This design was run with a modified .lib file in place of the original IHP SG13G2 PDK's. Gate delays, capacitances and power were changed (see the excerpt below), so these are not the results of the original IHP SG13G2. The PDK's .lef, .gds and wire RC files are unchanged.

### src/rtl/register_bank.sv
// Register bank loaded byte-by-byte from a PC link with a staged commit, plus a fabric-side load.
// Optional staging timeout is enabled by defining REGISTER_BANK_TIMEOUT_EN.
module register_bank #(
    parameter int                      NUM_REGS       = 4,
    parameter int                      DATA_BYTES     = 4,
    parameter logic [8*DATA_BYTES-1:0] RESET_VALUE    = '0,
    parameter int                      TIMEOUT_CYCLES = 1024
) (
    input  logic                                clk,
    input  logic                                reset,
    input  logic                                write,
    input  logic [$clog2(NUM_REGS)-1:0]         write_sel,
    input  logic [$clog2(DATA_BYTES)-1:0]       write_byte,
    input  logic [7:0]                          write_data,
    input  logic                                write_done,
    input  logic [NUM_REGS-1:0]                 read_ack,
    input  logic [NUM_REGS-1:0]                 hw_write,
    input  logic [8*DATA_BYTES*NUM_REGS-1:0]    hw_data,
    input  logic                                err_clr,
    output logic [8*DATA_BYTES*NUM_REGS-1:0]    data,
    output logic [NUM_REGS-1:0]                 changed,
    output logic                                busy,
    output logic                                err,
    output logic                                dbg_state
);

    localparam int SEL_W  = $clog2(NUM_REGS);
    localparam int BYTE_W = $clog2(DATA_BYTES);
    localparam int W      = 8 * DATA_BYTES;

    // Handshake: write is sampled as a one-cycle byte strobe on each rising edge;
    // write_done commits whatever is staged (including a same-cycle byte). No back-pressure.
    typedef enum logic {
        IDLE  = 1'b0,
        STAGE = 1'b1
    } state_t;

    state_t                state_q, state_d;
    logic [SEL_W-1:0]      sel_q, sel_d;
    logic [W-1:0]          stage_q, stage_d;
    logic [DATA_BYTES-1:0] mask_q, mask_d;
    logic [W-1:0]          data_q [NUM_REGS];
    logic [W-1:0]          data_d [NUM_REGS];
    logic [NUM_REGS-1:0]   changed_q, changed_d;
    logic                  err_q, err_d;

    logic                  commit;
    logic                  discard;
    logic                  take_byte;
    logic                  timeout_hit;
    logic [W-1:0]          stage_n;
    logic [DATA_BYTES-1:0] mask_n;

`ifdef REGISTER_BANK_TIMEOUT_EN
    localparam int CNT_W = $clog2(TIMEOUT_CYCLES + 1);

    logic [CNT_W-1:0] cnt_q, cnt_d;
    logic             stage_quiet;

    always_comb begin
        stage_quiet = (state_q == STAGE) && !write && !write_done;
        timeout_hit = stage_quiet && (cnt_q == CNT_W'(TIMEOUT_CYCLES - 1));
        cnt_d       = '0;
        if (stage_quiet && !timeout_hit) begin
            cnt_d = cnt_q + 1'b1;
        end
    end

    always_ff @(posedge clk or posedge reset) begin
        if (reset) begin
            cnt_q <= '0;
        end else begin
            cnt_q <= cnt_d;
        end
    end
`else
    assign timeout_hit = 1'b0;
`endif

    always_comb begin
        state_d   = state_q;
        sel_d     = sel_q;
        err_d     = err_q & ~err_clr;
        changed_d = changed_q & ~read_ack;
        data_d    = data_q;
        commit    = 1'b0;
        discard   = 1'b0;
        take_byte = 1'b0;

        case (state_q)
            IDLE: begin
                if (write) begin
                    take_byte = 1'b1;
                    sel_d     = write_sel;
                    commit    = write_done;
                    state_d   = write_done ? IDLE : STAGE;
                end
            end
            STAGE: begin
                if (write && (write_sel != sel_q)) begin
                    discard = 1'b1;
                end else if (write || write_done) begin
                    take_byte = write;
                    commit    = write_done;
                    if (write_done) begin
                        state_d = IDLE;
                    end
                end else if (timeout_hit) begin
                    discard = 1'b1;
                end
            end
            default: state_d = IDLE;
        endcase

        // A fresh transaction starts from an empty mask regardless of leftover staging bytes.
        stage_n = stage_q;
        mask_n  = (state_q == IDLE) ? '0 : mask_q;
        if (take_byte) begin
            for (int b = 0; b < DATA_BYTES; b++) begin
                if (write_byte == BYTE_W'(b)) begin
                    stage_n[b*8 +: 8] = write_data;
                    mask_n[b]         = 1'b1;
                end
            end
        end
        stage_d = stage_n;
        mask_d  = mask_n;

        if (commit || discard) begin
            mask_d = '0;
        end
        if (discard) begin
            err_d   = 1'b1;
            state_d = IDLE;
        end

        // PC commit beats a fabric load on the same register.
        for (int i = 0; i < NUM_REGS; i++) begin
            if (commit && (sel_d == SEL_W'(i))) begin
                for (int b = 0; b < DATA_BYTES; b++) begin
                    if (mask_n[b]) begin
                        data_d[i][b*8 +: 8] = stage_n[b*8 +: 8];
                    end
                end
                changed_d[i] = 1'b1;
            end else if (hw_write[i]) begin
                data_d[i] = hw_data[i*W +: W];
            end
        end
    end

    always_ff @(posedge clk or posedge reset) begin
        if (reset) begin
            state_q   <= IDLE;
            sel_q     <= '0;
            stage_q   <= '0;
            mask_q    <= '0;
            changed_q <= '0;
            err_q     <= 1'b0;
            for (int i = 0; i < NUM_REGS; i++) begin
                data_q[i] <= RESET_VALUE;
            end
        end else begin
            state_q   <= state_d;
            sel_q     <= sel_d;
            stage_q   <= stage_d;
            mask_q    <= mask_d;
            changed_q <= changed_d;
            err_q     <= err_d;
            for (int i = 0; i < NUM_REGS; i++) begin
                data_q[i] <= data_d[i];
            end
        end
    end

    always_comb begin
        data = '0;
        for (int i = 0; i < NUM_REGS; i++) begin
            data[i*W +: W] = data_q[i];
        end
    end

    assign changed   = changed_q;
    assign busy      = (state_q == STAGE);
    assign err       = err_q;
    assign dbg_state = state_q;

endmodule

### config.mk
export PLATFORM = ihp-sg13g2
export DESIGN_NAME = register_bank
export DESIGN_NICKNAME = d
export VERILOG_FILES = /design/src/rtl/register_bank.sv
export SDC_FILE = /design/constraint.sdc
export NUM_CORES = 1
export LEC_CHECK = 0
export BUFFER_PORTS_ARGS = -buffer_cell sg13g2_buf_2
export CAP_MARGIN = 20
export CORE_MARGIN = 24
export CORE_UTILIZATION = 45
export DETAILED_ROUTE_END_ITERATION = 6
export GPL_TIMING_DRIVEN = 0
export LIB_FILES = /design/modified/sg13g2_stdcell_typ_1p20V_25C.lib
export PLACE_DENSITY = 0.73
export SYNTH_ARGS = -nofsm -noshare
export SYNTH_HDL_FRONTEND = slang
export SYNTH_SLANG_ARGS = --single-unit
### constraint.sdc
create_clock -name clk -period 7.8 [get_ports clk]
set_input_delay 1.17 -clock clk [delete_from_list [all_inputs] [get_ports clk]]
set_output_delay 1.17 -clock clk [all_outputs]
set_load 0.01 [all_outputs]
### ihp-sg13g2_excerpts/config.mk
# Excerpt of ihp-sg13g2/config.mk
# A value set with ?= is a default, which the design's own settings replace.
export DONT_USE_CELLS += \
sg13g2_lgcp_1 \
sg13g2_sighold \
sg13g2_slgcp_1 \
sg13g2_dfrbp_2
export CORE_MARGIN ?= 17.5
export PLACE_DENSITY ?= 0.65
export MIN_ROUTING_LAYER    ?= Metal2
export MAX_ROUTING_LAYER    ?= Metal5
### ihp-sg13g2_excerpts/tech.lef
# Excerpt of ihp-sg13g2/lef/sg13g2_tech.lef
LAYER Metal1
  TYPE ROUTING ;
  DIRECTION HORIZONTAL ;
  PITCH 0.42 ;
  WIDTH 0.16 ;
END Metal1
LAYER Metal2
  TYPE ROUTING ;
  DIRECTION VERTICAL ;
  PITCH 0.48 ;
  WIDTH 0.20 ;
END Metal2
LAYER Metal3
  TYPE ROUTING ;
  DIRECTION HORIZONTAL ;
  PITCH 0.42 ;
  WIDTH 0.20 ;
END Metal3
LAYER Metal4
  TYPE ROUTING ;
  DIRECTION VERTICAL ;
  PITCH 0.48 ;
  WIDTH 0.20 ;
END Metal4
LAYER Metal5
  TYPE ROUTING ;
  DIRECTION HORIZONTAL ;
  PITCH 0.42 ;
  WIDTH 0.20 ;
END Metal5
# Excerpt of ihp-sg13g2/lef/sg13g2_stdcell.lef
SITE CoreSite
  CLASS CORE ;
  SIZE 0.48 BY 3.78 ;
END CoreSite
### ihp-sg13g2_excerpts/setRC.tcl
# Excerpt of ihp-sg13g2/setRC.tcl
# kohm/um and pF/um, for estimates until the routed wires are extracted.
set_layer_rc -layer Metal2 -resistance 2.53519E-03 -capacitance 1.69121E-04
set_layer_rc -layer Metal3 -resistance 1.54329E-03 -capacitance 1.82832E-04
set_layer_rc -layer Metal4 -resistance 6.31424E-04 -capacitance 1.66454E-04
set_layer_rc -layer Metal5 -resistance 6.84051E-04 -capacitance 8.57431E-05
set_wire_rc -signal -resistance 2.07259E-03 -capacitance 1.73072E-04
set_wire_rc -clock -resistance 2.48603E-03 -capacitance 1.44812E-04
### ihp-sg13g2_excerpts/modified/cells.lib
/* Modified .lib (not the original IHP SG13G2 values) */
/* An excerpt, not the whole library; the values are the modified ones that the flow read. Cells:
   for some kinds of gate, the type with the most instances after synthesis of run 1. Some cells of
   the worst setup path after synthesis of run 1 are included. Some of that path's arcs have their
   delay table, with only the index points near the path's slews and loads. Where several tables fit
   an arc's edges, the slowest sets its delay; tables that set no delay on this path are left out.
   Further tables are examples, with their first few index points only. Other cells, attributes and
   tables are omitted. */
/* /design/modified/sg13g2_stdcell_typ_1p20V_25C.lib (modified) */
library (sg13g2_stdcell_typ_1p20V_25C) {
  delay_model : table_lookup;
  capacitive_load_unit (1,pf);
  leakage_power_unit : "1pW";
  time_unit : "1ns";
  voltage_unit : "1V";
  nom_voltage : 1.2;
  power_lut_template (POWER_7x7ds1) {
    variable_1 : input_transition_time;
    variable_2 : total_output_net_capacitance;
  }
  lu_table_template (TIMING_DELAY_7x7ds1) {
    variable_1 : input_net_transition;
    variable_2 : total_output_net_capacitance;
  }
  power_lut_template (passive_POWER_7x1ds1) {
    variable_1 : input_transition_time;
  }
  cell (sg13g2_a21oi_2) {
    area : 14.5152;
    pin (Y) {
      direction : "output";
      function : "!((A1*A2)+B1)";
      max_capacitance : 0.6;
      timing () {
        related_pin : "A2";
        timing_sense : negative_unate;
        timing_type : combinational;
        cell_fall (TIMING_DELAY_7x7ds1) {
          index_1 ("0.0966, 0.174, 0.3294, 0.6408");
          index_2 ("0.001, 0.0468");
          values ( \
            "0.0838146, 0.213881", \
            "0.105697, 0.253248", \
            "0.135774, 0.318261", \
            "0.175812, 0.419812" \
          );
        }
      }
    }
    pin (A1) {
      direction : "input";
      capacitance : 0.00563865;
    }
    pin (A2) {
      direction : "input";
      capacitance : 0.00589787;
    }
    pin (B1) {
      direction : "input";
      capacitance : 0.00547091;
    }
  }
  cell (sg13g2_a221oi_1) {
    area : 14.5152;
    cell_leakage_power : 126.285;
    pin (Y) {
      direction : "output";
      function : "!((A1*A2)+(B1*B2)+C1)";
      max_capacitance : 0.3;
      timing () {
        related_pin : "A2";
        timing_sense : negative_unate;
        timing_type : combinational;
        when : "(A1 * B1 * !B2 * !C1)";
        cell_rise (TIMING_DELAY_7x7ds1) {
          index_1 ("0.0186, 0.0966");
          index_2 ("0.001, 0.0234");
          values ( \
            "0.144718, 0.3883", \
            "0.181643, 0.42676" \
          );
        }
      }
      internal_power () {
        related_pin : "C1";
        rise_power (POWER_7x7ds1) {
          index_1 ("0.0186, 0.0966, 0.174");
          index_2 ("0.001, 0.0234");
          values ( \
            "0.00527376, 0.00571593", \
            "0.005071, 0.00537774", \
            "0.00526147, 0.00538475" \
          );
        }
      }
    }
    pin (A1) {
      direction : "input";
      capacitance : 0.00287755;
    }
    pin (A2) {
      direction : "input";
      capacitance : 0.0029124;
    }
    pin (B1) {
      direction : "input";
      capacitance : 0.00283679;
    }
    pin (B2) {
      direction : "input";
      capacitance : 0.00292997;
    }
    pin (C1) {
      direction : "input";
      capacitance : 0.00277022;
    }
  }
  cell (sg13g2_and2_1) {
    area : 9.072;
    cell_leakage_power : 104.584;
    pin (X) {
      direction : "output";
      function : "(A*B)";
      max_capacitance : 0.3;
      timing () {
        related_pin : "A";
        timing_sense : positive_unate;
        timing_type : combinational;
        cell_rise (TIMING_DELAY_7x7ds1) {
          index_1 ("0.0186, 0.0966");
          index_2 ("0.001, 0.0234");
          values ( \
            "0.0828719, 0.168853", \
            "0.123109, 0.210306" \
          );
        }
      }
    }
    pin (A) {
      direction : "input";
      capacitance : 0.00269511;
    }
    pin (B) {
      direction : "input";
      capacitance : 0.00268829;
    }
  }
  cell (sg13g2_buf_1) {
    area : 7.2576;
    cell_leakage_power : 62.8807;
    pin (X) {
      direction : "output";
      function : "A";
      max_capacitance : 0.3;
    }
    pin (A) {
      direction : "input";
      capacitance : 0.00296504;
    }
  }
  cell (sg13g2_buf_8) {
    area : 23.5872;
    pin (X) {
      direction : "output";
      function : "A";
      max_capacitance : 2.4;
      timing () {
        related_pin : "A";
        timing_sense : positive_unate;
        timing_type : combinational;
        cell_rise (TIMING_DELAY_7x7ds1) {
          index_1 ("0.3294, 0.6408");
          index_2 ("0.001, 0.1872, 0.312");
          values ( \
            "0.230766, 0.35143, 0.416337", \
            "0.304326, 0.439325, 0.503177" \
          );
        }
      }
    }
    pin (A) {
      direction : "input";
      capacitance : 0.0112212;
    }
  }
  cell (sg13g2_dfrbpq_1) {
    area : 48.9888;
    cell_leakage_power : 209.312;
    pin (Q) {
      direction : "output";
      function : "IQ";
      max_capacitance : 0.3;
      timing () {
        related_pin : "CLK";
        timing_sense : non_unate;
        timing_type : rising_edge;
        cell_rise (TIMING_DELAY_7x7ds1) {
          index_1 ("0.0186, 0.0966");
          index_2 ("0.001, 0.0234");
          values ( \
            "0.196953, 0.279161", \
            "0.244293, 0.327225" \
          );
        }
      }
    }
    pin (CLK) {
      direction : "input";
      capacitance : 0.00290816;
      internal_power () {
        rise_power (passive_POWER_7x1ds1) {
          index_1 ("0.0186, 0.0966, 0.174");
          values ( \
            "0.0119305, 0.0115133, 0.0115419" \
          );
        }
      }
    }
    pin (D) {
      direction : "input";
      capacitance : 0.0014906;
    }
    pin (RESET_B) {
      direction : "input";
      capacitance : 0.00534099;
    }
    ff (IQ,IQN) {
      clear : "RESET_B'";
      clocked_on : "CLK";
      next_state : "D";
    }
  }
  cell (sg13g2_inv_1) {
    area : 5.4432;
    cell_leakage_power : 30.2415;
    pin (Y) {
      direction : "output";
      function : "!(A)";
      max_capacitance : 0.3;
      timing () {
        related_pin : "A";
        timing_sense : negative_unate;
        timing_type : combinational;
        cell_rise (TIMING_DELAY_7x7ds1) {
          index_1 ("0.0186, 0.0966, 0.174");
          index_2 ("0.001, 0.0234, 0.039");
          values ( \
            "0.0273511, 0.112913, 0.170422", \
            "0.0529784, 0.169414, 0.229215", \
            "0.0657809, 0.21417, 0.280945" \
          );
        }
      }
    }
    pin (A) {
      direction : "input";
      capacitance : 0.00309685;
    }
  }
  cell (sg13g2_mux2_1) {
    area : 18.144;
    cell_leakage_power : 152.73;
    pin (X) {
      direction : "output";
      function : "(!S*A0)+(S*A1)";
      max_capacitance : 0.3;
      timing () {
        related_pin : "S";
        timing_sense : negative_unate;
        timing_type : combinational;
        when : "(A0 * !A1)";
        cell_fall (TIMING_DELAY_7x7ds1) {
          index_1 ("0.0186, 0.0966");
          index_2 ("0.001, 0.0234, 0.039");
          values ( \
            "0.152468, 0.225152, 0.264892", \
            "0.189191, 0.261797, 0.301671" \
          );
        }
      }
    }
    pin (A0) {
      direction : "input";
      capacitance : 0.00322544;
    }
    pin (A1) {
      direction : "input";
      capacitance : 0.00334615;
    }
    pin (S) {
      direction : "input";
      capacitance : 0.00585836;
    }
  }
  cell (sg13g2_nand2b_1) {
    area : 9.072;
    cell_leakage_power : 82.3155;
    pin (Y) {
      direction : "output";
      function : "!(!A_N*B)";
      max_capacitance : 0.3;
      timing () {
        related_pin : "A_N";
        timing_sense : positive_unate;
        timing_type : combinational;
        cell_rise (TIMING_DELAY_7x7ds1) {
          index_1 ("0.0186, 0.0966, 0.174");
          index_2 ("0.001, 0.0234, 0.039");
          values ( \
            "0.0541735, 0.122266, 0.167527", \
            "0.0888587, 0.157544, 0.203001", \
            "0.110734, 0.180048, 0.225432" \
          );
        }
      }
    }
    pin (A_N) {
      direction : "input";
      capacitance : 0.00291483;
    }
    pin (B) {
      direction : "input";
      capacitance : 0.00393298;
    }
  }
  cell (sg13g2_nor3_1) {
    area : 9.072;
    cell_leakage_power : 54.1979;
    pin (Y) {
      direction : "output";
      function : "!(A+B+C)";
      max_capacitance : 0.3;
      internal_power () {
        related_pin : "C";
        rise_power (POWER_7x7ds1) {
          index_1 ("0.0186, 0.0966, 0.174");
          index_2 ("0.001, 0.0234, 0.039");
          values ( \
            "0.00317145, 0.00352031, 0.00351344", \
            "0.00302733, 0.00329127, 0.00330737", \
            "0.00315306, 0.00323173, 0.00324845" \
          );
        }
      }
    }
    pin (A) {
      direction : "input";
      capacitance : 0.00325186;
    }
    pin (B) {
      direction : "input";
      capacitance : 0.00326404;
    }
    pin (C) {
      direction : "input";
      capacitance : 0.00313066;
    }
  }
  cell (sg13g2_nor4_2) {
    area : 21.7728;
    pin (Y) {
      direction : "output";
      function : "!(A+B+C+D)";
      max_capacitance : 0.6;
      timing () {
        related_pin : "A";
        timing_sense : negative_unate;
        timing_type : combinational;
        cell_rise (TIMING_DELAY_7x7ds1) {
          index_1 ("0.0966, 0.174");
          index_2 ("0.001, 0.0468");
          values ( \
            "0.224122, 0.675877", \
            "0.251435, 0.707913" \
          );
        }
      }
    }
    pin (A) {
      direction : "input";
      capacitance : 0.00621959;
    }
    pin (B) {
      direction : "input";
      capacitance : 0.00617453;
    }
    pin (C) {
      direction : "input";
      capacitance : 0.00612582;
    }
    pin (D) {
      direction : "input";
      capacitance : 0.00597669;
    }
  }
  cell (sg13g2_o21ai_1) {
    area : 9.072;
    cell_leakage_power : 62.0536;
    pin (Y) {
      direction : "output";
      function : "!((A1+A2)*B1)";
      max_capacitance : 0.3;
      timing () {
        related_pin : "A1";
        timing_sense : negative_unate;
        timing_type : combinational;
        cell_rise (TIMING_DELAY_7x7ds1) {
          index_1 ("0.0186, 0.0966");
          index_2 ("0.001, 0.0234");
          values ( \
            "0.128336, 0.429364", \
            "0.183069, 0.491581" \
          );
        }
      }
    }
    pin (A1) {
      direction : "input";
      capacitance : 0.00360756;
    }
    pin (A2) {
      direction : "input";
      capacitance : 0.00357444;
    }
    pin (B1) {
      direction : "input";
      capacitance : 0.0034343;
    }
  }
  cell (sg13g2_xnor2_1) {
    area : 14.5152;
    cell_leakage_power : 103.227;
    pin (Y) {
      direction : "output";
      function : "!(A^B)";
      max_capacitance : 0.3;
      timing () {
        related_pin : "A";
        timing_sense : non_unate;
        timing_type : combinational;
        cell_rise (TIMING_DELAY_7x7ds1) {
          index_1 ("0.0186, 0.0966, 0.174");
          index_2 ("0.001, 0.0234, 0.039");
          values ( \
            "0.0995449, 0.341139, 0.505715", \
            "0.149946, 0.400007, 0.565249", \
            "0.181256, 0.450852, 0.617521" \
          );
        }
      }
    }
    pin (A) {
      direction : "input";
      capacitance : 0.00663371;
    }
    pin (B) {
      direction : "input";
      capacitance : 0.00600421;
    }
  }
}
# results with the modified .lib
Use of the excerpt's cells after synthesis of run 1
{ "synth_cell_usage": {"columns": ["cell", "n", "total_area_um2"], "rows": [
  ["inv_1", 196, 1066.9],
  ["dfrbpq_1", 172, 8426.1],
  ["nor3_1", 145, 1315.4],
  ["a221oi_1", 128, 1857.9],
  ["buf_1", 45, 326.6],
  ["mux2_1", 34, 616.9],
  ["nand2b_1", 7, 63.5],
  ["and2_1", 3, 27.2],
  ["o21ai_1", 3, 27.2],
  ["buf_8", 2, 47.2],
  ["nor4_2", 2, 43.5],
  ["xnor2_1", 2, 29.0],
  ["a21oi_2", 1, 14.5],
  ["other types (12)", 82, 790.9],
  ["total", 822, 14652.9]
]} }

Cell delays on the worst setup path before layout of run 1
OpenSTA, ideal clock, no wires.
{ "synth_launch": {"path_kind": "input to register", "port_arrival_ns": 1.1700} }
{ "synth_arcs": {"columns": ["cell", "pins", "edge_in_out", "input_slew_ns", "output_load_pF", "arc_delay_ns", "t_out_ns"], "rows": [
  ["xnor2_1", "A -> Y", "fall -> rise", 0.0000, 0.0145, 0.2321, 1.4021],
  ["a21oi_2", "A2 -> Y", "rise -> fall", 0.2775, 0.0159, 0.1812, 1.5833],
  ["nor4_2", "A -> Y", "fall -> rise", 0.1274, 0.0316, 0.5383, 2.1216],
  ["buf_8", "A -> X", "rise -> rise", 0.5369, 0.0364, 0.3046, 2.4261],
  ["mux2_1", "S -> X", "rise -> fall", 0.0788, 0.0034, 0.1885, 2.6146],
  ["buf_2", "A -> X", "fall -> fall", 0.0442, 0.0229, 0.1538, 2.7685],
  ["a221oi_1", "A2 -> Y", "fall -> rise", 0.0720, 0.0015, 0.1752, 2.9437]
]} }
{ "synth_path_end": {"arrival_ns": 2.9437, "required_time_ns": 7.6151, "setup_slack_ns": 4.6713} }

# results with the modified .lib
==> summary.txt, run 1 <==
Floorplan
  – Height of the die: about 230 um
  – Tapcell Cnt: 0
  – Initial core utilization: 0.458
  – Cell row count: 47
  – Die area: 52200 um2
  – Core area: 32000 um2
  – Die X: 228 um
  – Top-level I/O count: 288

STA
  – Max-slew violations: 0
  – Max-fanout violation count: 1
  – Setup TNS: 0 ps
  – Slew HR: 0.664
  – Final setup viols: 0
  – RSZ-0062 raised after global routing: false
  – Fin crit period: between 3000 and 4000 ps
  – Slew @ Worst Pin: 843 ps
  – Hold Vio Cnt, Final: 0
  – Period utilization: 0.507
  – Setup Skew: between 8 and 9 ps
  – FMAX: 253 MHz

Synthesis
  – Share of the synthesized area in the top cell type: 0.575
  – Yosys warnings: 1
  – Cells after Synth: 822
  – Top cells by area, synth: dfrbpq_1 (58%), a221oi_1 (13%), nor3_1 (9.0%)
  – Post-synth top area cell: dfrbpq_1
  – Post-synthesis sequential area ratio: 0.575
  – Distinct cells, synth: 25
  – Syn Std Cell Area: 14700 um2
  – Mean post-synth cell area: 17.8 um2
  – Post-synth net total: 975
  – Yosys reg bits: between 150 and 200

GRT
  – Vias in the first global route: about 8000
  – Largest net degree at the start of global routing: 17
  – Grt ovf: 0
  – First-pass GRT wire length: roughly 66000 um
  – Tot GR Track Use: 0.118
  – Initial antenna violation count: 0

Finish
  – # diodes: 0
  – Commonest non-fill, non-tap cell in the layout: buf_2
  – Nets@finish: between 1000 and 1500
  – Post-Route Utilization: 0.605
  – Share of layout cells above drive strength 1: 0.296
  – Most frequent cells in the layout: buf_2 (304), inv_1 (208), dfrbpq_1 (172), nor3_1 (145), a221oi_1 (128)
  – Layout area overhead: 32.0%
  – Finished Cell Area: roughly 19000 um2
  – Filler instances: between 1500 and 2000
  – Finished Layout Cells: 1242

Clocking
  – # clock sinks: 172
  – Clock buffer depth: 3
  – CTS tree: done
  – Htree depth: 5
  – Clk pin slew, worst setup/hold paths: 50 ps
  – Clock root buffer: buf_8
  – Clock Latency Late Sink: 680 ps
  – Number of gates resized after CTS: 0
  – Post-CTS Hold Buffers: 0
  – Postcts setup bufs: 0
  – CTS buffer count: 49

Power
  – P_sw: 0.000592 W
  – VDD IR max: ~1.4 mV
  – Clock network power share: 0.366
  – Static Leak: 677 nW
  – Switch share: 0.202
  – Pwr/cell area: 152 nW/um2
  – Combinational Power Share: 0.135
  – P_int: 0.00234 W
  – Seq pwr share: 0.499

Critical path
  – Internal reg-to-reg setup slack: approximately 3800 ps
  – WP depth: 12
  – CP peak stage delay: roughly 700 ps
  – Worst path bufs/invs: 7
  – CP Max Fanout: 8
  – Crit path DAT: around 4400 ps
  – Slowest CP cell: nor4_2
  – Critical path's top delay family: buffers and inverters
  – Critical path cell sequence: buf_4 > buf_1 > nand2b_1 > mux2_1 > buf_4 > nor4_2 > buf_8 > buf_1 > buf_4 > buf_1 > nor3_1 > a221oi_1
  – Worst Path Required: 8280 ps
  – R2R Path End: data[39]
  – Worst Setup Path Type: reg2reg
  – Crit path launch type: flip-flop
  – R2r startpoint: busy
  – Endpoint class of the critical path: flip-flop
  – Worst R2R Path Depth: 12

Placed design
  – IO buf count: 287
  – Post-DP HPWL: 37200 um
  – Placed Cells: 1181
  – Placer congestion estimate: 0.598
  – Post-DP Area: 17800 um2

Detailed routing
  – Via density per instance: roughly 6.3
  – DRC: 0
  – TritonRoute pass-1 iters: 5
  – Initial DRC count: 647
  – Routed wire length: 47200 um
  – Antenna violation net count after detailed routing: 0
  – Vias: 7839
  – WL/cell: 38.0 um

Flow run
  – # Max-Cap Violations: 0

Run status
  – Failing checks: max-fanout violations
  – Outcome: finished with violations

Min path
  – Hold endpoint: changed[2]
  – Worst Hold Class: reg2reg
  – Hold Path Depth: 2
  – Beginning of the worst hold path: changed[2]
[cells in the mapped netlist]
master,count
buf_8,2
and2_1,3
a21oi_1,17
nor3_1,145
dfrbpq_1,172
nand2_1,6
and4_1,2
xnor2_1,2
a21oi_2,1
nor4_2,2
buf_2,17
nor2b_1,12
buf_1,45
a22oi_1,4
nand2b_1,7
a21o_1,2
nand4_1,1
a221oi_1,128
mux2_1,34
o21ai_1,3
inv_1,196
nand3_1,1
buf_4,7
nor2b_2,3
nor2_1,10
[power by group through the flow]
stage	sequential (W)	clock (W)	combinational (W)
6_report	0.00146	0.00107	0.000396
2_1_floorplan	0.00151	0	0.000175
4_1_cts	0.00146	0.00108	0.000397
5_1_grt	0.00147	0.00112	0.000431
3_5_place_dp	0.00148	0	0.000397
3_3_place_gp	0.00150	0	0.000376
[final cells by class]
class                      count  area [um2]  share of cell area
buffer                        71         630              0.0325
clock buffer                  49        1500              0.0777
clock inverter                12        65.3             0.00338
inverter                     196        1070              0.0551
multi-input combinational    383        4530               0.234
sequential                   172        8430               0.435
timing repair buffer         359        3130               0.162
[logic make-up after synthesis]
| family | Yosys count | share of synthesized area |
|---|---|---|
| and+or+nand+nor | 192 | 0.120 |
| xor gates and xnor gates | 2 | 0.00198 |
| DFF | 172 | 0.575 |
| AOI/OAI and AO/OA | 155 | 0.145 |
| buffers and inverters | 267 | 0.116 |
| muxes | 34 | 0.0421 |
[flip-flops by register name, indices dropped and copies added (netlist names)]
register / count
mask_q: 4
changed: 4
err: 1
sel_q: 2
stage_q: 32
busy: 1
data: 128
[worst min-delay path, stage by stage, from the launching register on]
cell      delay [ps]
dfrbpq_1         230
nand2b_1          50
nand2b_1          50
[per-layer routing]
metal   part of all wire  track usage  wire (um)
Metal2              0.48        0.281      22700
Metal3              0.46        0.193      21800
Metal4             0.056      0.00907       2650
Metal5           0.00083            0         39
[how the worst max path moves through the flow]
stage                            start        end  slack (ps)
after floorplan                  reset       busy        2130
after global placement           reset  data[122]         390
after detailed placement  write_sel[1]   data[15]        3270
after CTS                         busy   data[39]        3890
after global routing              busy   data[39]        3560
final                             busy   data[39]        3850
[metrics by stage]
| stage | setup slack [ps] | hold slack, ps | total power, W |
|---|---|---|---|
| global route | 3560 | 396 | 0.00302 |
| global placement | 394 | 355 | 0.00188 |
| detailed placement | 3270 | 360 | 0.00187 |
| CTS | 3890 | 378 | 0.00294 |
| floorplan | 2130 | 373 | 0.00168 |
| finish | 3850 | 376 | 0.00293 |
No activity file was read; power rests on OpenSTA's default activity.
==> run 2: changes to the inputs <==
==> constraint.sdc (replaced) <==
create_clock -name clk -period 3.8 [get_ports clk]
set_input_delay 0.57 -clock clk [delete_from_list [all_inputs] [get_ports clk]]
set_output_delay 0.57 -clock clk [all_outputs]
set_load 0.01 [all_outputs]
# results with the modified .lib
==> run 2 against run 1 <==
Effect of this change: the run still ends with max-fanout violations unresolved; fmax increased by 13%; core utilization hardly changed; cell area about the same; routed wire length rose by 0.56%; worst setup slack worse by 3600 ps; sequential cell count did not move; critical path type unchanged; largest power group unchanged.
==> summary.txt, run 2 (synthesis results as in run 1) <==
Finish
  – Register area: 8430 um2 (unchanged)
  – Most frequent cells in the layout: buf_2 (307), inv_1 (207), dfrbpq_1 (172), nor3_1 (145), a221oi_1 (128) (was buf_2 (304), inv_1 (208), dfrbpq_1 (172), nor3_1 (145), a221oi_1 (128))
  – Post-Route Utilization: 0.605 (about the same)
  – Share of layout cells above drive strength 1: 0.300 (was 0.296)
  – Finished Layout Cells: 1242 (unchanged)
  – Multi-input logic area: 4530 um2 (unchanged)
  – Layout area overhead: 32.1% (was 32.0%)
  – Commonest non-fill, non-tap cell in the layout: buf_2 (unchanged)
  – Nets@finish: 1385 (unchanged)
  – Largest register FFs: 128 (unchanged)
  – # diodes: 0 (unchanged)
  – Filler instances: 1686 (was 1737)

Critical path
  – CP Max Fanout: 8 (unchanged)
  – Worst R2R Path Depth: 10 (was 12)
  – Crit path to: data[15] (was data[39])
  – Endpoint class of the critical path: flip-flop (unchanged)
  – Worst Setup Path Type: reg2reg (unchanged)
  – Slowest CP cell: nor4_2 (unchanged)
  – Crit path DAT: 3990 ps (was 4430 ps)
  – Crit path launch type: flip-flop (unchanged)
  – R2R Path End: data[15] (was data[39])
  – Critical path cell sequence: buf_4 > buf_1 > o21ai_1 > nor4_2 > buf_8 > buf_2 > buf_2 > buf_1 > nor3_1 > a221oi_1 (was buf_4 > buf_1 > nand2b_1 > mux2_1 > buf_4 > nor4_2 > buf_8 > buf_1 > buf_4 > buf_1 > nor3_1 > a221oi_1)
  – R2r startpoint: busy (unchanged)
  – CP peak stage delay: 550 ps (was 710 ps)
  – CP Launch Point: busy (unchanged)
  – Worst Path Required: 4280 ps (was 8280 ps)
  – Internal reg-to-reg setup slack: 290 ps (was 3850 ps)

GRT
  – Initial antenna violation count: 0 (unchanged)
  – Vias in the first global route: 8122 (was 8057)
  – Grt ovf: 0 (unchanged)
  – Tot GR Track Use: 0.119 (was 0.118)
  – Largest net degree at the start of global routing: 17 (unchanged)
  – First-pass GRT wire length: 66200 um (was 66400 um)

Floorplan
  – Tapcell Cnt: 0 (unchanged)
  – Die X: 228 um (unchanged)
  – Initial core utilization: 0.458 (unchanged)
  – Die area: 52200 um2 (unchanged)
  – Height of the die: 228 um (unchanged)
  – Top-level I/O count: 288 (unchanged)
  – Core area: 32000 um2 (unchanged)
  – Cell row count: 47 (unchanged)

Min path
  – Worst Hold Class: in2reg (was reg2reg)
  – Hold Path Depth: 2 (unchanged)

Placed design
  – Placer congestion estimate: 0.603 (was 0.598)
  – Placed Cells: 1179 (was 1181)
  – Post-DP HPWL: 37100 um (was 37200 um)
  – IO buf count: 287 (unchanged)
  – Pre-CTS WS: -151 ps (was 3270 ps)

Detailed routing
  – DRC: 0 (unchanged)
  – Vias: 7901 (was 7839)
  – WL/cell: 38.2 um (was 38.0 um)
  – Initial DRC count: 598 (was 647)
  – Via density per instance: 6.36 (was 6.31)
  – Antenna violation net count after detailed routing: 0 (unchanged)
  – Routed wire length: 47500 um (was 47200 um)
  – TritonRoute pass-1 iters: 5 (unchanged)

Run status
  – Outcome: finished with violations (unchanged)
  – Failing checks: max-fanout violations (unchanged)

Power
  – P_sw: 0.00122 W (was 0.000592 W)
  – P_int: 0.00481 W (was 0.00234 W)
  – Switch share: 0.203 (was 0.202)
  – Static Leak: 684 nW (was 677 nW)
  – VDD IR max: 3.73 mV (was 1.44 mV)
  – Combinational Power Share: 0.135 (about the same)
  – Clock network power share: 0.367 (was 0.366)
  – Pwr/cell area: 312 nW/um2 (was 152 nW/um2)
  – Seq pwr share: 0.498 (was 0.499)

STA
  – Period utilization: 0.924 (was 0.507)
  – Hold Vio Cnt, Final: 0 (unchanged)
  – RSZ-0062 raised after global routing: false (unchanged)
  – Final setup viols: 0 (unchanged)
  – Max-fanout violation count: 1 (unchanged)
  – Setup TNS: 0 ps (unchanged)
  – Final WS setup: 290 ps (was 3850 ps)
  – Max-slew violations: 0 (unchanged)
  – Fin crit period: 3510 ps (was 3950 ps)
  – Setup Skew: 7.66 ps (was 8.69 ps)
  – Slew @ Worst Pin: 833 ps (was 843 ps)
  – Slew HR: 0.668 (was 0.664)
  – FMAX: 285 MHz (was 253 MHz)

Flow run
  – # Max-Cap Violations: 0 (unchanged)

Clocking
  – CTS buffer count: 49 (unchanged)
  – # clock sinks: 172 (unchanged)
  – Clock buffer depth: 3 (unchanged)
  – CTS tree: done (unchanged)
  – Clock root buffer: buf_8 (unchanged)
  – Htree depth: 5 (unchanged)
  – Clock Latency Late Sink: 680 ps (about the same)
  – Clk pin slew, worst setup/hold paths: 50 ps (about the same)
run 2: cell types whose count changed in the layout (fill, tap and decap cells not counted):
cell | before | now
inv_2 | 0 | 1
buf_2 | 304 | 307
inv_1 | 208 | 207
buf_1 | 117 | 114
run 2: per-stage QoR:
stage | hold WS [ps] | power [W] | cell area (um2)
finish | 122 | 0.00603 | 19400
global route | 85.6 | 0.00622 | 19400
CTS | 93.3 | 0.00604 | 19400
detailed placement | 359 | 0.00385 | 17800
global placement | 356 | 0.00382 | 17300
floorplan | 373 | 0.00343 | 14700
run 2: layer usage:
| metal | wire (um) | share of wire | track usage | vias to the layer above |
|---|---|---|---|---|
| Metal2 | 23200 | 0.49 | 0.283 | 3786 |
| Metal3 | 22000 | 0.46 | 0.195 | 283 |
| Metal1 | - | - | - | 3829 |
| Metal4 | 2330 | 0.049 | 0.00788 | 3 |
| Metal5 | 16 | 0.00034 | 0 | - |
run 2: power by group through the flow:
stage | clock (W) | sequential [W] | combinational (W)
6_report | 0.00221 | 0.00301 | 0.000816
5_1_grt | 0.00231 | 0.00302 | 0.000886
4_1_cts | 0.00222 | 0.00300 | 0.000816
3_5_place_dp | 0 | 0.00303 | 0.000814
3_3_place_gp | 0 | 0.00305 | 0.000772
2_1_floorplan | 0 | 0.00307 | 0.000358
run 2: worst min-delay path by stage:
stage	start	end	slack, ps
floorplan	changed[0]	changed[0]	370
global placement	changed[1]	changed[1]	360
detailed placement	changed[0]	changed[0]	360
CTS	write_done	busy	90
global route	read_ack[1]	changed[1]	90
finish	read_ack[3]	changed[3]	120
run 2: layout make-up:
type                    count  share of cell area
flip-flops and latches    172               0.435
multi-input cells         383               0.234
repair buffers            359               0.162
clock buffers              49              0.0777
inverters                 196              0.0552
plain buffers              71              0.0325
clock inverters            12             0.00337
run 2: what timing repair did:
action,CTS,global route
resized for setup,0,3
hold endpoints to repair,0,0
pin swaps,2,0
hold buffers,0,0
setup buffers,2,0
setup endpoints to repair,14,15
run 2: critical path, delay by kind of cell, from the launching register on:
| kind | cells | cell delay [ps] |
|---|---|---|
| buffers and inverters | 6 | 1620 |
| and+or+nand+nor | 2 | 750 |
| AOI/OAI and AO/OA | 2 | 620 |
| DFF | 1 | 320 |
==> run 3: changes to the inputs <==
--- a/config.mk
+++ b/config.mk
@@ -12,7 +12,7 @@
 export DETAILED_ROUTE_END_ITERATION = 6
 export GPL_TIMING_DRIVEN = 0
 export LIB_FILES = /design/modified/sg13g2_stdcell_typ_1p20V_25C.lib
-export PLACE_DENSITY = 0.73
+export PLACE_DENSITY_LB_ADDON = 0.15
 export SYNTH_ARGS = -nofsm -noshare
 export SYNTH_HDL_FRONTEND = slang
 export SYNTH_SLANG_ARGS = --single-unit
# results with the modified .lib
==> run 3 against run 2 <==
Effect of this change: global-route usage is 0.14 points lower; core utilization hardly changed; worst setup slack worse by 31 ps; worst hold slack lost 11 ps; routed wire length is 1.4% lower; sequential power barely moved; clock power is essentially flat; power decreased by 0.35%; cell area hardly changed; largest power group unchanged; sequential share of layout area hardly changed; the run still ends with max-fanout violations unresolved; cell count is essentially flat.
==> summary.txt, run 3 (synthesis results as in run 1) <==
Clocking
  – Post-CTS Hold Buffers: 0 (unchanged)
  – Clock Latency Late Sink: 680 ps (about the same)
  – Clock buffer depth: 3 (unchanged)
  – Clock root buffer: buf_8 (unchanged)
  – Htree depth: 5 (unchanged)
  – CTS tree: done (unchanged)
  – CTS buffer count: 49 (unchanged)
  – # clock sinks: 172 (unchanged)
  – Clk pin slew, worst setup/hold paths: 40 ps (was 50 ps)

Power
  – P_sw: 0.00120 W (was 0.00122 W)
  – Pwr/cell area: 310 nW/um2 (was 312 nW/um2)
  – Clock network power share: 0.365 (was 0.367)
  – Pwr Total: 0.00601 W (was 0.00603 W)
  – Static Leak: 677 nW (was 684 nW)
  – VDD IR max: 3.54 mV (was 3.73 mV)
  – Seq pwr share: 0.500 (was 0.498)
  – Switch share: 0.200 (was 0.203)
  – P_int: 0.00481 W (about the same)
  – Combinational Power Share: 0.135 (about the same)

Finish
  – Post-Route Utilization: 0.606 (was 0.605)
  – # diodes: 0 (unchanged)
  – Nets@finish: 1386 (was 1385)
  – Filler instances: 1738 (was 1686)
  – Largest register FFs: 128 (unchanged)
  – Layout area overhead: 32.1% (about the same)
  – Share of layout cells above drive strength 1: 0.299 (was 0.300)
  – Commonest non-fill, non-tap cell in the layout: buf_2 (unchanged)
  – Most frequent cells in the layout: buf_2 (307), inv_1 (207), dfrbpq_1 (172), nor3_1 (145), a221oi_1 (128) (unchanged)

Detailed routing
  – Initial DRC count: 519 (was 598)
  – Via density per instance: 6.19 (was 6.36)
  – WL/cell: 37.7 um (was 38.2 um)
  – Vias: 7691 (was 7901)
  – Antenna violation net count after detailed routing: 0 (unchanged)
  – TritonRoute pass-1 iters: 5 (unchanged)
  – Routed wire length: 46800 um (was 47500 um)
  – DRC: 0 (unchanged)

Floorplan
  – Die X: 228 um (unchanged)
  – Cell row count: 47 (unchanged)
  – Die area: 52200 um2 (unchanged)
  – Core area: 32000 um2 (unchanged)
  – Tapcell Cnt: 0 (unchanged)
  – Height of the die: 228 um (unchanged)
  – Initial core utilization: 0.458 (unchanged)
  – Top-level I/O count: 288 (unchanged)

STA
  – Slew HR: 0.691 (was 0.668)
  – Setup TNS: 0 ps (unchanged)
  – Fin crit period: 3540 ps (was 3510 ps)
  – Period utilization: 0.932 (was 0.924)
  – Min Hold Slack: 111 ps (was 122 ps)
  – Max-fanout violation count: 1 (unchanged)
  – FMAX: 282 MHz (was 285 MHz)
  – Slew @ Worst Pin: 774 ps (was 833 ps)
  – Hold Vio Cnt, Final: 0 (unchanged)
  – Final setup viols: 0 (unchanged)
  – RSZ-0062 raised after global routing: false (unchanged)
  – Max-slew violations: 0 (unchanged)
  – Setup Skew: 7.98 ps (was 7.66 ps)

Critical path
  – Crit path launch type: flip-flop (unchanged)
  – Worst path most repeated cell: buf_1
  – Worst Path Required: 4250 ps (was 4280 ps)
  – Slowest CP cell: buf_1 (was nor4_2)
  – Critical path cell sequence: buf_4 > buf_1 > nand2b_1 > mux2_1 > buf_4 > nor4_2 > buf_2 > buf_8 > buf_1 > buf_2 > buf_1 > nor3_1 > a221oi_1 (was buf_4 > buf_1 > o21ai_1 > nor4_2 > buf_8 > buf_2 > buf_2 > buf_1 > nor3_1 > a221oi_1)
  – Crit path DAT: 3990 ps (about the same)
  – Endpoint class of the critical path: flip-flop (unchanged)
  – CP Max Fanout: 8 (unchanged)
  – Worst Setup Path Type: reg2reg (unchanged)
  – CP peak stage delay: 370 ps (was 550 ps)

Run status
  – Outcome: finished with violations (unchanged)
  – Failing checks: max-fanout violations (unchanged)

Placed design
  – Placer congestion estimate: 0.602 (was 0.603)
  – IO buf count: 287 (unchanged)
  – Post-DP HPWL: 37100 um (about the same)

GRT
  – Vias in the first global route: 8139 (was 8122)
  – Grt ovf: 0 (unchanged)
  – Tot GR Track Use: 0.118 (was 0.119)
  – Largest net degree at the start of global routing: 17 (unchanged)
  – Initial antenna violation count: 0 (unchanged)
  – First-pass GRT wire length: 66100 um (was 66200 um)

Flow run
  – # Max-Cap Violations: 0 (unchanged)

Min path
  – Worst Hold Class: in2reg (unchanged)
==> run 3: cell types whose count changed in the layout (fill, tap and decap cells not counted) <==
cell   change
buf_1      +1
==> run 3: final timing paths <==
check                                  from     endpoint  slack [ps]  depth (start not counted)
worst min register to register   changed[0]   changed[0]         380                          2
worst max register to register         busy     data[61]         260                         13
worst min-delay path            read_ack[3]   changed[3]         110                          2
max in group asynchronous             reset   stage_q[1]        2220                          5
min in group asynchronous             reset  stage_q[17]         530                          3
worst max-delay path                   busy     data[61]         260                         13
==> run 3: what timing repair did <==
action,in CTS,in global routing
endpoints found under the setup margin,38,12
gates resized for setup,0,1
pin swaps,2,0
setup buffers,2,2
hold endpoints to repair,0,0
==> run 3: area by class of cell <==
type / count / area, um2 / area share
sequential: 172 / 8430 / 0.435
multi-input combinational: 383 / 4530 / 0.234
timing repair buffer: 360 / 3140 / 0.162
clock buffer: 49 / 1500 / 0.0777
inverter: 196 / 1070 / 0.0552
buffer: 71 / 630 / 0.0325
clock inverter: 12 / 65.3 / 0.00337
==> run 3: power by group through the flow <==
stage,Combinational (W),Sequential (W),Clock (W)
floorplan,0.000358,0.00307,0
global placement,0.000777,0.00305,0
detailed placement,0.000814,0.00303,0
CTS,0.000816,0.00300,0.00221
global route,0.000888,0.00302,0.00230
finish,0.000810,0.00300,0.00220
==> run 3: metal layers <==
layer	vias to the layer above	wire, um	track usage	share of wire
Metal5	-	7	0	0.00015
Metal2	3644	22600	0.274	0.48
Metal1	3853	-	-	-
Metal4	4	1900	0.00551	0.040
Metal3	190	22300	0.199	0.48
==> run 3: critical path, delay by kind of cell (launching register included) <==
kind	cells	cell delay [ps]
simple gates	3	550
compound gates	1	180
mux	1	200
flops	1	300
buf+inv	8	2080
==> run 3: per-stage QoR <==
stage | cells | area [um2] | worst slack [ps]
6_report | 1243 | 19400 | 259
5_1_grt | 1243 | 19400 | 16.1
4_1_cts | 1241 | 19300 | 172
3_5_place_dp | 1178 | 17800 | -237
3_3_place_gp | 1109 | 17300 | -223
2_1_floorplan | 822 | 14700 | 815
